`config.mk`:
```
export PLATFORM = ihp-sg13g2
export DESIGN_NAME = alu_result_pipe
export DESIGN_NICKNAME = d
export VERILOG_FILES = /design/src/rtl/alu_pipe_pkg.sv /design/src/rtl/alu_pipe_stage.sv /design/src/rtl/alu_result_pipe.sv
export SDC_FILE = /design/constraint.sdc
export NUM_CORES = 1
export LEC_CHECK = 0
export ABC_AREA = 1
export BUFFER_PORTS_ARGS = -buffer_cell sg13g2_buf_2
export CORE_ASPECT_RATIO = 0.7
export CORE_UTILIZATION = 50
export CTS_BUF_LIST = sg13g2_buf_4
export DETAILED_ROUTE_END_ITERATION = 16
export GPL_TIMING_DRIVEN = 0
export HOLD_SLACK_MARGIN = 0.02
export MAX_ROUTING_LAYER = Metal4
export PLACE_DENSITY = 0.79
export SLEW_MARGIN = 20
export SYNTH_ARGS = -nofsm -noshare
export SYNTH_HDL_FRONTEND = slang
export SYNTH_SLANG_ARGS = --single-unit
```
`constraint.sdc`:
```
create_clock -name clk -period 0.8 [get_ports clk]
set_input_delay 0.04 -clock clk [delete_from_list [all_inputs] [get_ports clk]]
set_output_delay 0.04 -clock clk [all_outputs]
set_load 0.005 [all_outputs]
```
`src/rtl/alu_pipe_pkg.sv`:
```
// Shared constants for the ALU result pipeline: default widths, flag bit
// positions and the occupancy counter width.
package alu_pipe_pkg;

   localparam int WIDTH_DEF   = 32;
   localparam int FLAGS_W_DEF = 4;

   localparam int FLAG_Z = 0;
   localparam int FLAG_N = 1;
   localparam int FLAG_C = 2;
   localparam int FLAG_V = 3;

   // Bits needed to hold an occupancy value from 0 to depth inclusive.
   function automatic int count_w(input int depth);
      return $clog2(depth + 1);
   endfunction

endpackage

```
`src/rtl/alu_pipe_stage.sv`:
```
// One elastic pipeline stage, clocked on the falling edge: a valid bit that
// advances every edge and a payload that only loads when a valid entry arrives.
module alu_pipe_stage
   import alu_pipe_pkg::*;
#(
   parameter int WIDTH   = WIDTH_DEF,
   parameter int FLAGS_W = FLAGS_W_DEF
) (
   input  logic               clk,
   input  logic               rst_n,
   input  logic               flush_i,
   input  logic               ready_i,
   input  logic               vld_i,
   input  logic [WIDTH-1:0]   data_i,
   input  logic [FLAGS_W-1:0] flags_i,
   output logic               vld_d_o,
   output logic               vld_o,
   output logic [WIDTH-1:0]   data_o,
   output logic [FLAGS_W-1:0] flags_o
);

   logic               vld_q,   vld_d;
   logic [WIDTH-1:0]   data_q,  data_d;
   logic [FLAGS_W-1:0] flags_q, flags_d;
   logic               load;

   always_comb begin
      load    = ready_i & vld_i & ~flush_i;
      vld_d   = vld_q;
      data_d  = data_q;
      flags_d = flags_q;
      if (flush_i) begin
         vld_d = 1'b0;
      end else if (ready_i) begin
         vld_d = vld_i;
      end
      // Payload is left untouched by bubbles to avoid needless toggling.
      if (load) begin
         data_d  = data_i;
         flags_d = flags_i;
      end
   end

   always_ff @(negedge clk or negedge rst_n) begin
      if (!rst_n) begin
         vld_q   <= 1'b0;
         data_q  <= '0;
         flags_q <= '0;
      end else begin
         vld_q   <= vld_d;
         data_q  <= data_d;
         flags_q <= flags_d;
      end
   end

   assign vld_d_o = vld_d;
   assign vld_o   = vld_q;
   assign data_o  = data_q;
   assign flags_o = flags_q;

endmodule

```
`src/rtl/alu_result_pipe.sv`:
```
// Elastic ALU result/flag pipeline of DEPTH negedge stages with valid/ready
// handshake, flush and registered occupancy count.
module alu_result_pipe
   import alu_pipe_pkg::*;
#(
   parameter int WIDTH   = WIDTH_DEF,
   parameter int FLAGS_W = FLAGS_W_DEF,
   parameter int DEPTH   = 2
) (
   input  logic                        clk,
   input  logic                        rst_n,
   input  logic                        in_valid,
   output logic                        in_ready,
   input  logic [WIDTH-1:0]            in_data,
   input  logic [FLAGS_W-1:0]          in_flags,
   input  logic                        flush,
   output logic                        out_valid,
   input  logic                        out_ready,
   output logic [WIDTH-1:0]            out_data,
   output logic [FLAGS_W-1:0]          out_flags,
   output logic [count_w(DEPTH)-1:0]   count
);

   localparam int CNT_W = count_w(DEPTH);

   if (DEPTH < 1) begin : g_depth_chk
      $error("alu_result_pipe: DEPTH must be at least 1");
   end

   logic [DEPTH-1:0]   vld, vld_nxt, rdy;
   logic [WIDTH-1:0]   data  [DEPTH];
   logic [FLAGS_W-1:0] flags [DEPTH];
   logic [CNT_W-1:0]   count_q, count_d;

   // A stage can advance unless it and every stage downstream are full
   // while the consumer stalls; this is the ready chain written flat.
   always_comb begin : ready_chain
      logic tail_full;
      tail_full = 1'b1;
      rdy       = '0;
      for (int i = DEPTH - 1; i >= 0; i--) begin
         tail_full = tail_full & vld[i];
         rdy[i]    = out_ready | ~tail_full;
      end
   end

   for (genvar i = 0; i < DEPTH; i++) begin : g_stage
      logic               vld_src;
      logic [WIDTH-1:0]   data_src;
      logic [FLAGS_W-1:0] flags_src;

      if (i == 0) begin : g_head
         assign vld_src   = in_valid;
         assign data_src  = in_data;
         assign flags_src = in_flags;
      end else begin : g_body
         assign vld_src   = vld[i-1];
         assign data_src  = data[i-1];
         assign flags_src = flags[i-1];
      end

      alu_pipe_stage #(
         .WIDTH   (WIDTH),
         .FLAGS_W (FLAGS_W)
      ) u_stage (
         .clk     (clk),
         .rst_n   (rst_n),
         .flush_i (flush),
         .ready_i (rdy[i]),
         .vld_i   (vld_src),
         .data_i  (data_src),
         .flags_i (flags_src),
         .vld_d_o (vld_nxt[i]),
         .vld_o   (vld[i]),
         .data_o  (data[i]),
         .flags_o (flags[i])
      );
   end

   always_comb begin
      count_d = '0;
      for (int i = 0; i < DEPTH; i++) begin
         count_d = count_d + CNT_W'(vld_nxt[i]);
      end
   end

   always_ff @(negedge clk or negedge rst_n) begin
      if (!rst_n) begin
         count_q <= '0;
      end else begin
         count_q <= count_d;
      end
   end

   assign in_ready  = rst_n & rdy[0] & ~flush;
   assign out_valid = vld[DEPTH-1];
   assign out_data  = data[DEPTH-1];
   assign out_flags = flags[DEPTH-1];
   assign count     = count_q;

endmodule

```
==> results of run 1 <==
## power groups by stage
| stage | clock, mW | combinational, mW | sequential (mW) |
|---|---|---|---|
| 2_1_floorplan | 0.410 | 0.548 | 6.03 |
| 3_3_place_gp | 0.410 | 1.08 | 6.04 |
| 3_5_place_dp | 0.410 | 1.16 | 6.05 |
| 4_1_cts | 2.51 | 1.55 | 6.02 |
| 5_1_grt | 3.02 | 1.89 | 6.08 |
| 6_report | 2.63 | 1.75 | 6.05 |
## sequential cells by signal, summed over array words and instances (netlist names)
signal                   flops
g_stage.u_stage.data_o      64
g_stage.u_stage.flags_o      8
count                        2
g_stage.u_stage.vld_o        2
## cells in the final DEF, fill, tap and decap left out
cell type	n
a21oi_2	37
and2_1	1
and3_1	1
buf_1	60
buf_16	29
buf_2	83
buf_4	22
buf_8	13
dfrbpq_1	61
dfrbpq_2	15
inv_1	119
inv_2	1
inv_8	1
nand2_1	36
nand2_2	6
nand3_1	2
nand4_1	1
nor2_2	37
o21ai_1	36
## critical path, delay by kind of cell, from the launching register on
| kind | cells | cell delay [ns] |
|---|---|---|
| buffers and inverters | 1 | 0.08 |
| flip-flops | 1 | 0.18 |
| AND/OR/NAND/NOR | 2 | 0.19 |
## final cells by class
type | count | area (µm²) | share of cell area (%)
Sequential cell | 76 | 3750 | 40.8
Timing Repair Buffer | 177 | 2500 | 27.2
Multi-Input combinational cell | 157 | 1640 | 17.9
Clock inverter | 80 | 435 | 4.73
Buffer | 13 | 385 | 4.18
Clock buffer | 17 | 247 | 2.68
Inverter | 41 | 238 | 2.58
## synthesized netlist by cell type (2+ instances only)
cell       n
nor2_2    35
buf_8     10
nand2_2    2
a21oi_2   34
a21oi_1    3
nand3_1    2
dfrbpq_1  76
buf_16     5
nand2_1   40
o21ai_1   36
nor2_1     2
inv_1     40
## logic make-up after synthesis
kind of cell / count (synthesis) / synth area share [%]
buffers and inverters: 58 / 11.8
flip-flops: 76 / 61.6
AO/OA/AOI/OAI: 73 / 14.0
AND/OR/NAND/NOR: 84 / 12.6
## through the flow
stage	power [mW]	utilization (%)	worst slack [ns]
floorplan	6.99	-	-0.196
global placement	7.53	59.5	-0.811
detailed placement	7.62	61.4	-1.09
CTS	10.1	77.8	-0.371
global route	11.0	80.7	-0.439
finish	10.4	80.7	-0.364
## path summary, 6_finish.rpt
kind	from	to	slack (ns)	cells past startpoint
min	g_stage[0].u_stage.data_o[27]	g_stage[0].u_stage.data_o[27]	0.29	2
max in group asynchronous	rst_n	g_stage[0].u_stage.data_o[4]	0.03	3
min in group asynchronous	rst_n	g_stage[1].u_stage.data_o[9]	0.41	1
min reg2reg	g_stage[0].u_stage.data_o[27]	g_stage[0].u_stage.data_o[27]	0.29	2
max reg2reg	g_stage[1].u_stage.vld_o	g_stage[0].u_stage.data_o[30]	-0.24	10
max	g_stage[1].u_stage.vld_o	in_ready	-0.36	3
## routing by layer
layer | global-route usage [%] | part of all wire, %
Metal5 | - | 0
Metal3 | 12.5 | 40
Metal2 | 24.2 | 56
Metal4 | 0 | 3.5
## timing repair
action	CTS	global route
pin swaps	12	16
gates resized for setup	101	23
endpoints found under the setup margin	184	118
setup buffers	47	24
==> metrics.cfg, run 1 <==
[die]
dieArea_um2 = 21100
start_util_pct = 53.0
die_x_um = 166
top_level_ports = 81
core_area_um2 = 11400
num_rows = 23
taps = 0
chipHeight_um = 127

[hold_path]
hp-class = reg -> reg

[routing]
vias = 2903
routed_wl_mm = 14.2
post_drt_via_cell_ratio = 5.17
ant_nets = 0
drtPass1Iterations = 4
routedWlPerCell_um = 25.4
dr_wl_metal4_um = 502
wl_metal3_mm = 5.74
route.layer.metal2.wl_mm = 7.98
drc_errors = 0
drt_iter0_drc = 200

[synthesis]
synth_warnings = 1
synth_top_cell_area_share_pct = 61.6
synth.largest_area_cell = dfrbpq_1
synth.net_count = 332
synth_cells = 291
ys_seq_elements = 76
synth_seq_area_share_pct = 61.6
synth_area_leaders = dfrbpq_1, a21oi_2, nor2_2
synth_cell_types = 18
avgSynthCellArea_um2 = 20.8
ys.flop_type = dfrbpq_1
synthesis.area_um2 = 6040

[critical_path]
worstSetupPathType = reg -> out
start_kind = flip-flop
crit_path_top_delay_cell = dfrbpq_2
end_kind = output port
path_max_fanout = 2
crit_required_ns = 0.76
max_stage_delay_ns = 0.18
path_cells = nand3_1 > and3_1 > buf_2
critPathArrivalTime_ns = 1.12

[power_and_ir_drop]
seqPwrFrac_pct = 58.0
pwr-share-clk_pct = 25.2
swShare_pct = 23.8
ir_worst_vdd_mv = 9.78
p_int_mw = 7.94
power.density_nw_per_um2 = 1130
p_comb_share_pct = 16.7
p_sw_mw = 2.48
p_leak_nw = 238

[final_layout]
area_delta_synth_final_pct = 52.2
drive_gt1_share_pct = 43.5
nFillCells = 405
final-instance-count-excl-fill = 561
diodes = 0
finalInstanceArea_um2 = 9200
final_nets = 600

[grt]
grt_overflow = 0
antenna_found_initial = 0
grt_max_degree = 17
grt_pass1_vias = 2868
grt_usage_pct = 12.2
grt_pass1_wl_mm = 20.5

[run_status]
violations = max-fanout violations, negative setup slack
status = finished with violations

[clocking]
cts_tree = built
clk_path_buf_depth = 2
cts_made_buffers = 17
cts_root_buf = buf_4
clkTransAtPathRegs_ns = 0.03
clock_latency_ns = 0.29
numClockSinks = 76
holdBufCountCts = 0
cts.htree.levels = 4

[timing]
maxSlewHeadroom_pct = 90.4
rsz0062_at_grt = true
setup_ws_ns = -0.364
holdWs_ns = 0.294
setup_viol = 115
tightest_slew_ns = 0.242
drv_fanout = 1
drv_slew = 0
hold_viol_final = 0
fin_tns_setup_ns = -23.34
skew_ns = 0.0268

[placement]
place.gp.congestion = 0.645
dp.cells = 400
dpl.hpwl_mm = 8.40
placed_area_um2 = 6990
place.port_buffers = 80

[run]
drv_cap = 0

(Power assumes the default switching activity.)
==> run 2: changes to the inputs <==
- ABC_AREA: 1 -> 0
- CORE_UTILIZATION: 50 -> 49
==> metrics.cfg, run 2 <==
[run_status]
status = finished with violations
violations = max-fanout violations, negative setup slack

[timing]
setup_ws_ns = -0.373
setup_viol = 112
holdWs_ns = 0.312
skew_ns = 0.0158
hold_viol_final = 0
drv_fanout = 1
maxSlewHeadroom_pct = 90.6
rsz0062_at_grt = true
drv_slew = 0
tightest_slew_ns = 0.237
fin_tns_setup_ns = -25.47

[final_layout]
final_common_cell = buf_2
finalInstanceArea_um2 = 8220
area.sequential_um2 = 3750
final_nets = 466
multiInputGateArea_um2 = 1480
area_delta_synth_final_pct = 50.7
largest_reg_flops = 64
drive_gt1_share_pct = 37.5
nFillCells = 382
final-instance-count-excl-fill = 427
fin_util_pct = 78.6
diodes = 0
final_cell_mix = buf_2, inv_1, mux2_1

[die]
start_util_pct = 52.2
num_rows = 22
taps = 0
die_x_um = 161
top_level_ports = 81
dieArea_um2 = 19900
core_area_um2 = 10500
chipHeight_um = 123

[routing]
drtPass1Iterations = 4
vias = 2058
routed_wl_mm = 10.7
post_drt_via_cell_ratio = 4.82
drt_iter0_drc = 41
routedWlPerCell_um = 25.0
ant_nets = 0
drc_errors = 0

[grt]
grt_pass1_vias = 2347
grt_usage_pct = 9.93
grt_pass1_wl_mm = 15.9
grt_max_degree = 17
antenna_found_initial = 0
grt_overflow = 0

[power_and_ir_drop]
seqPwrFrac_pct = 60.8
pwr-share-clk_pct = 23.2
p_int_mw = 8.46
swShare_pct = 20.5
ir_worst_vdd_mv = 29.0
p_leak_nw = 224
power.density_nw_per_um2 = 1300
p_comb_share_pct = 16.0
p_sw_mw = 2.18

[clocking]
cts.htree.levels = 4
cts_made_buffers = 17
cts_root_buf = buf_4
cts_tree = built
numClockSinks = 76
clkTransAtPathRegs_ns = 0.03
clock_latency_ns = 0.27
clk_path_buf_depth = 2

[synthesis]
synthesis.area_um2 = 5450
synth_warnings = 1
synth_cells = 175
synth.most_common_cell = dfrbpq_1
synth_cell_types = 14
synth_area_leaders = dfrbpq_1, mux2_1, buf_16
synth.net_count = 216
avgSynthCellArea_um2 = 31.2
ys.flop_type = dfrbpq_1
ys_seq_elements = 76
synth.largest_area_cell = dfrbpq_1
synth_seq_area_share_pct = 68.3
synth_top_cell_area_share_pct = 68.3
ys_top_cells_by_count = dfrbpq_1, mux2_1, mux2_2

[critical_path]
critPathArrivalTime_ns = 1.13
end_kind = output port
crit_required_ns = 0.76
worstSetupPathType = reg -> out
start_kind = flip-flop
path_max_fanout = 2

[placement]
dpl.hpwl_mm = 7.12
dp.cells = 277
place.port_buffers = 80
placed_area_um2 = 6420
place.gp.congestion = 0.652

[run]
drv_cap = 0

[hold_path]
hp-class = reg -> reg

## run 2: cell types whose count changed in the layout (fill, tap and decap cells not counted), sizes merged
cell | previous run | this run
a21oi | 37 | 5
nand3 | 2 | 0
inv | 121 | 82
nor2 | 37 | 0
nand4 | 1 | 0
nand3b | 0 | 3
buf | 207 | 181
or2 | 0 | 1
nor2b | 0 | 3
and3 | 1 | 0
mux2 | 0 | 72
o21ai | 36 | 0
nand2b | 0 | 1
nand2 | 42 | 2
## run 2: cell type report
type	instances	share of cell area, %
repair buffers	158	25.1
multi-input cells	88	18.1
plain buffers	6	2.78
inverters	2	0.132
clock buffers	17	3.00
clock inverters	80	5.30
flip-flops and latches	76	45.7
## run 2: through the flow
step | worst slack, ns | total power, mW
2_1_floorplan | -0.299 | 7.42
3_3_place_gp | -0.817 | 8.08
5_1_grt | -0.441 | 11.2
6_report | -0.373 | 10.6
4_1_cts | -0.392 | 10.5
3_5_place_dp | -1.07 | 8.15
## run 2: path summary, 6_finish.rpt
check                                           endpoint                          start  cells after the start  slack (ns)
setup / recovery                                in_ready       g_stage[1].u_stage.vld_o                      3       -0.37
hold / removal             g_stage[1].u_stage.data_o[26]  g_stage[0].u_stage.data_o[26]                      1        0.31
setup reg to reg           g_stage[1].u_stage.data_o[16]       g_stage[1].u_stage.vld_o                      8       -0.26
hold reg to reg            g_stage[1].u_stage.data_o[26]  g_stage[0].u_stage.data_o[26]                      1        0.31
max in group asynchronous  g_stage[0].u_stage.data_o[16]                          rst_n                      4        0.02
min in group asynchronous   g_stage[1].u_stage.data_o[2]                          rst_n                      2        0.48
## run 2: worst max-delay path, stage by stage, from the launching register on
cell and delay [ns]:
dfrbpq_2 0.19, nand3b_1 0.10, and2_1 0.10, buf_2 0.07
## run 2: power by group through the flow
stage,clock (mW),combinational (mW),sequential (mW)
floorplan,0.410,0.584,6.43
global placement,0.410,1.19,6.48
detailed placement,0.410,1.25,6.49
CTS,2.46,1.60,6.45
global route,2.82,1.85,6.53
finish,2.47,1.70,6.47
## run 2: cells by family (layout without fill, tap and decap cells)
| logic type | Yosys count | count (layout) | share of synthesized area (%) |
|---|---|---|---|
| DFF | 76 | 76 | 68.3 |
| muxes | 72 | 72 | 24.2 |
| and+or+nand+nor | 11 | 11 | 1.96 |
| buffers and inverters | 11 | 263 | 4.79 |
| AOI/OAI and AO/OA | 5 | 5 | 0.832 |
## run 2: layer usage
layer	routed length, µm	track usage (%)	up-vias
Metal1	-	-	1181
Metal2	5990	18.3	865
Metal3	4620	11.1	12
Metal4	63	0	0
Metal5	0	-	-
## run 2: timing repair
action / 4_1_cts / 5_1_grt
gates cloned: 0 / 0
setup endpoints to repair: 165 / 119
gates resized for setup: 65 / 32
pin swaps: 3 / 2
hold buffers: 0 / 0
setup buffers: 47 / 21
==> run 3: changes to the inputs <==
- CORE_UTILIZATION: 49 -> 30
- PLACE_DENSITY: 0.79 -> not set
==> metrics.cfg, run 3 (synthesis gave the netlist of run 2 again) <==
[run]
drv_cap = 0

[final_layout]
final_cell_mix = buf_2, inv_1, mux2_1
diodes = 0
largest_reg_flops = 64
area.sequential_um2 = 3750
finalInstanceArea_um2 = 8150
final_nets = 466
nFillCells = 1029
drive_gt1_share_pct = 37.5
area_delta_synth_final_pct = 49.4
final_common_cell = buf_2
multiInputGateArea_um2 = 1480

[routing]
post_drt_via_cell_ratio = 4.75
vias = 2028
routedWlPerCell_um = 25.9
drc_errors = 0
drt_iter0_drc = 75
routed_wl_mm = 11.1
ant_nets = 0
drtPass1Iterations = 4

[critical_path]
worstSetupPathType = reg -> out
path_cells = buf_2 > buf_8 > buf_1 > buf_2
start_kind = flip-flop
max_stage_delay_ns = 0.18
crit_buf_inv = 4
critPathArrivalTime_ns = 1.13
cp_top_family = buffers and inverters
crit_path_top_delay_cell = dfrbpq_2
crit_required_ns = 0.76
end_kind = output port
crit_path_frequent_cell = buf_2
path_max_fanout = 3

[die]
chipHeight_um = 148
start_util_pct = 30.9
top_level_ports = 81
core_area_um2 = 17600
die_x_um = 196
num_rows = 29
taps = 0
dieArea_um2 = 29000

[hold_path]
hp-class = reg -> reg

[grt]
grt_pass1_wl_mm = 17.5
grt_max_degree = 17
grt_overflow = 0
antenna_found_initial = 0
grt_usage_pct = 7.73
grt_pass1_vias = 2389

[clocking]
numClockSinks = 76
clk_path_buf_depth = 2
cts_root_buf = buf_4
clkTransAtPathRegs_ns = 0.03
cts_tree = built
cts_made_buffers = 17
clock_latency_ns = 0.28
cts.htree.levels = 4

[timing]
skew_ns = 0.0107
hold_viol_final = 0
fin_tns_setup_ns = -25.53
maxSlewHeadroom_pct = 95.1
rsz0062_at_grt = true
holdWs_ns = 0.312
drv_fanout = 1
tightest_slew_ns = 0.124
setup_ws_ns = -0.369
setup_viol = 114
drv_slew = 0

[placement]
placed_area_um2 = 6410
place.port_buffers = 80
dpl.hpwl_mm = 7.52
dp_slack_ns = -1.12
place.gp.congestion = 0.618

[power_and_ir_drop]
p_leak_nw = 658
power.density_nw_per_um2 = 1310
ir_worst_vdd_mv = 11.3

[run_status]
violations = max-fanout violations, negative setup slack
status = finished with violations

run 3: changes by cell type in the layout (fill, tap and decap cells not counted):
cell	change
nand2_1	-1
a21oi_1	+1
buf_8	-4
nand2_2	+1
buf_4	-2
a21oi_2	-1
buf_2	+6
run 3: what timing repair did:
| item | CTS | global route |
|---|---|---|
| resized for setup | 75 | 20 |
| pin swaps | 3 | 1 |
| endpoints found under the setup margin | 182 | 119 |
| setup buffers | 54 | 11 |
| hold buffers | 0 | 0 |
run 3: per-layer routing:
layer	part of all wire [%]	vias up	global-route usage, %	wire length (µm)
Metal3	45	2	9.09	4970
Metal5	0	-	-	0
Metal2	55	848	13.7	6080
Metal1	-	1178	-	-
Metal4	0.036	0	0	4
run 3: per-stage QoR:
step | power, mW | instances | utilization [%]
floorplan | 7.42 | 175 | -
global placement | 8.09 | 255 | 35.5
detailed placement | 8.16 | 276 | 36.4
CTS | 10.6 | 422 | 45.7
global route | 11.3 | 427 | 46.2
finish | 10.6 | 427 | 46.2
run 3: worst register-to-register path, stage delays in order (launching register included):
cell and delay, ns:
dfrbpq_2 0.18, buf_2 0.08, buf_8 0.07, nand2b_1 0.04, nand3b_1 0.12, buf_8 0.11
buf_16 0.08, buf_16 0.07, buf_16 0.07, buf_16 0.08, mux2_1 0.13
run 3: cell type report:
cell class              count  share of cell area, %
plain buffers               6                   2.81
flip-flops and latches     76                   46.0
inverters                   2                  0.134
repair buffers            158                   24.4
clock buffers              17                   3.03
multi-input cells          88                   18.2
clock inverters            80                   5.34
run 3: worst paths after layout:
check | slack, ns | to | startpoint | cells after the start
max in group asynchronous | 0.02 | g_stage[1].u_stage.data_o[7] | rst_n | 3
setup / recovery | -0.37 | out_valid | g_stage[1].u_stage.vld_o | 4
hold / removal | 0.31 | g_stage[1].u_stage.data_o[1] | g_stage[0].u_stage.data_o[1] | 1
setup reg to reg | -0.35 | g_stage[1].u_stage.data_o[25] | g_stage[1].u_stage.vld_o | 10
hold reg to reg | 0.31 | g_stage[1].u_stage.data_o[1] | g_stage[0].u_stage.data_o[1] | 1
min in group asynchronous | 0.50 | g_stage[0].u_stage.data_o[27] | rst_n | 2
run 3: where the power goes:
| group | internal [mW] | switching [mW] |
|---|---|---|
| logic | 1.16 | 0.524 |
| registers | 6.22 | 0.250 |
| clock network | 1.09 | 1.40 |
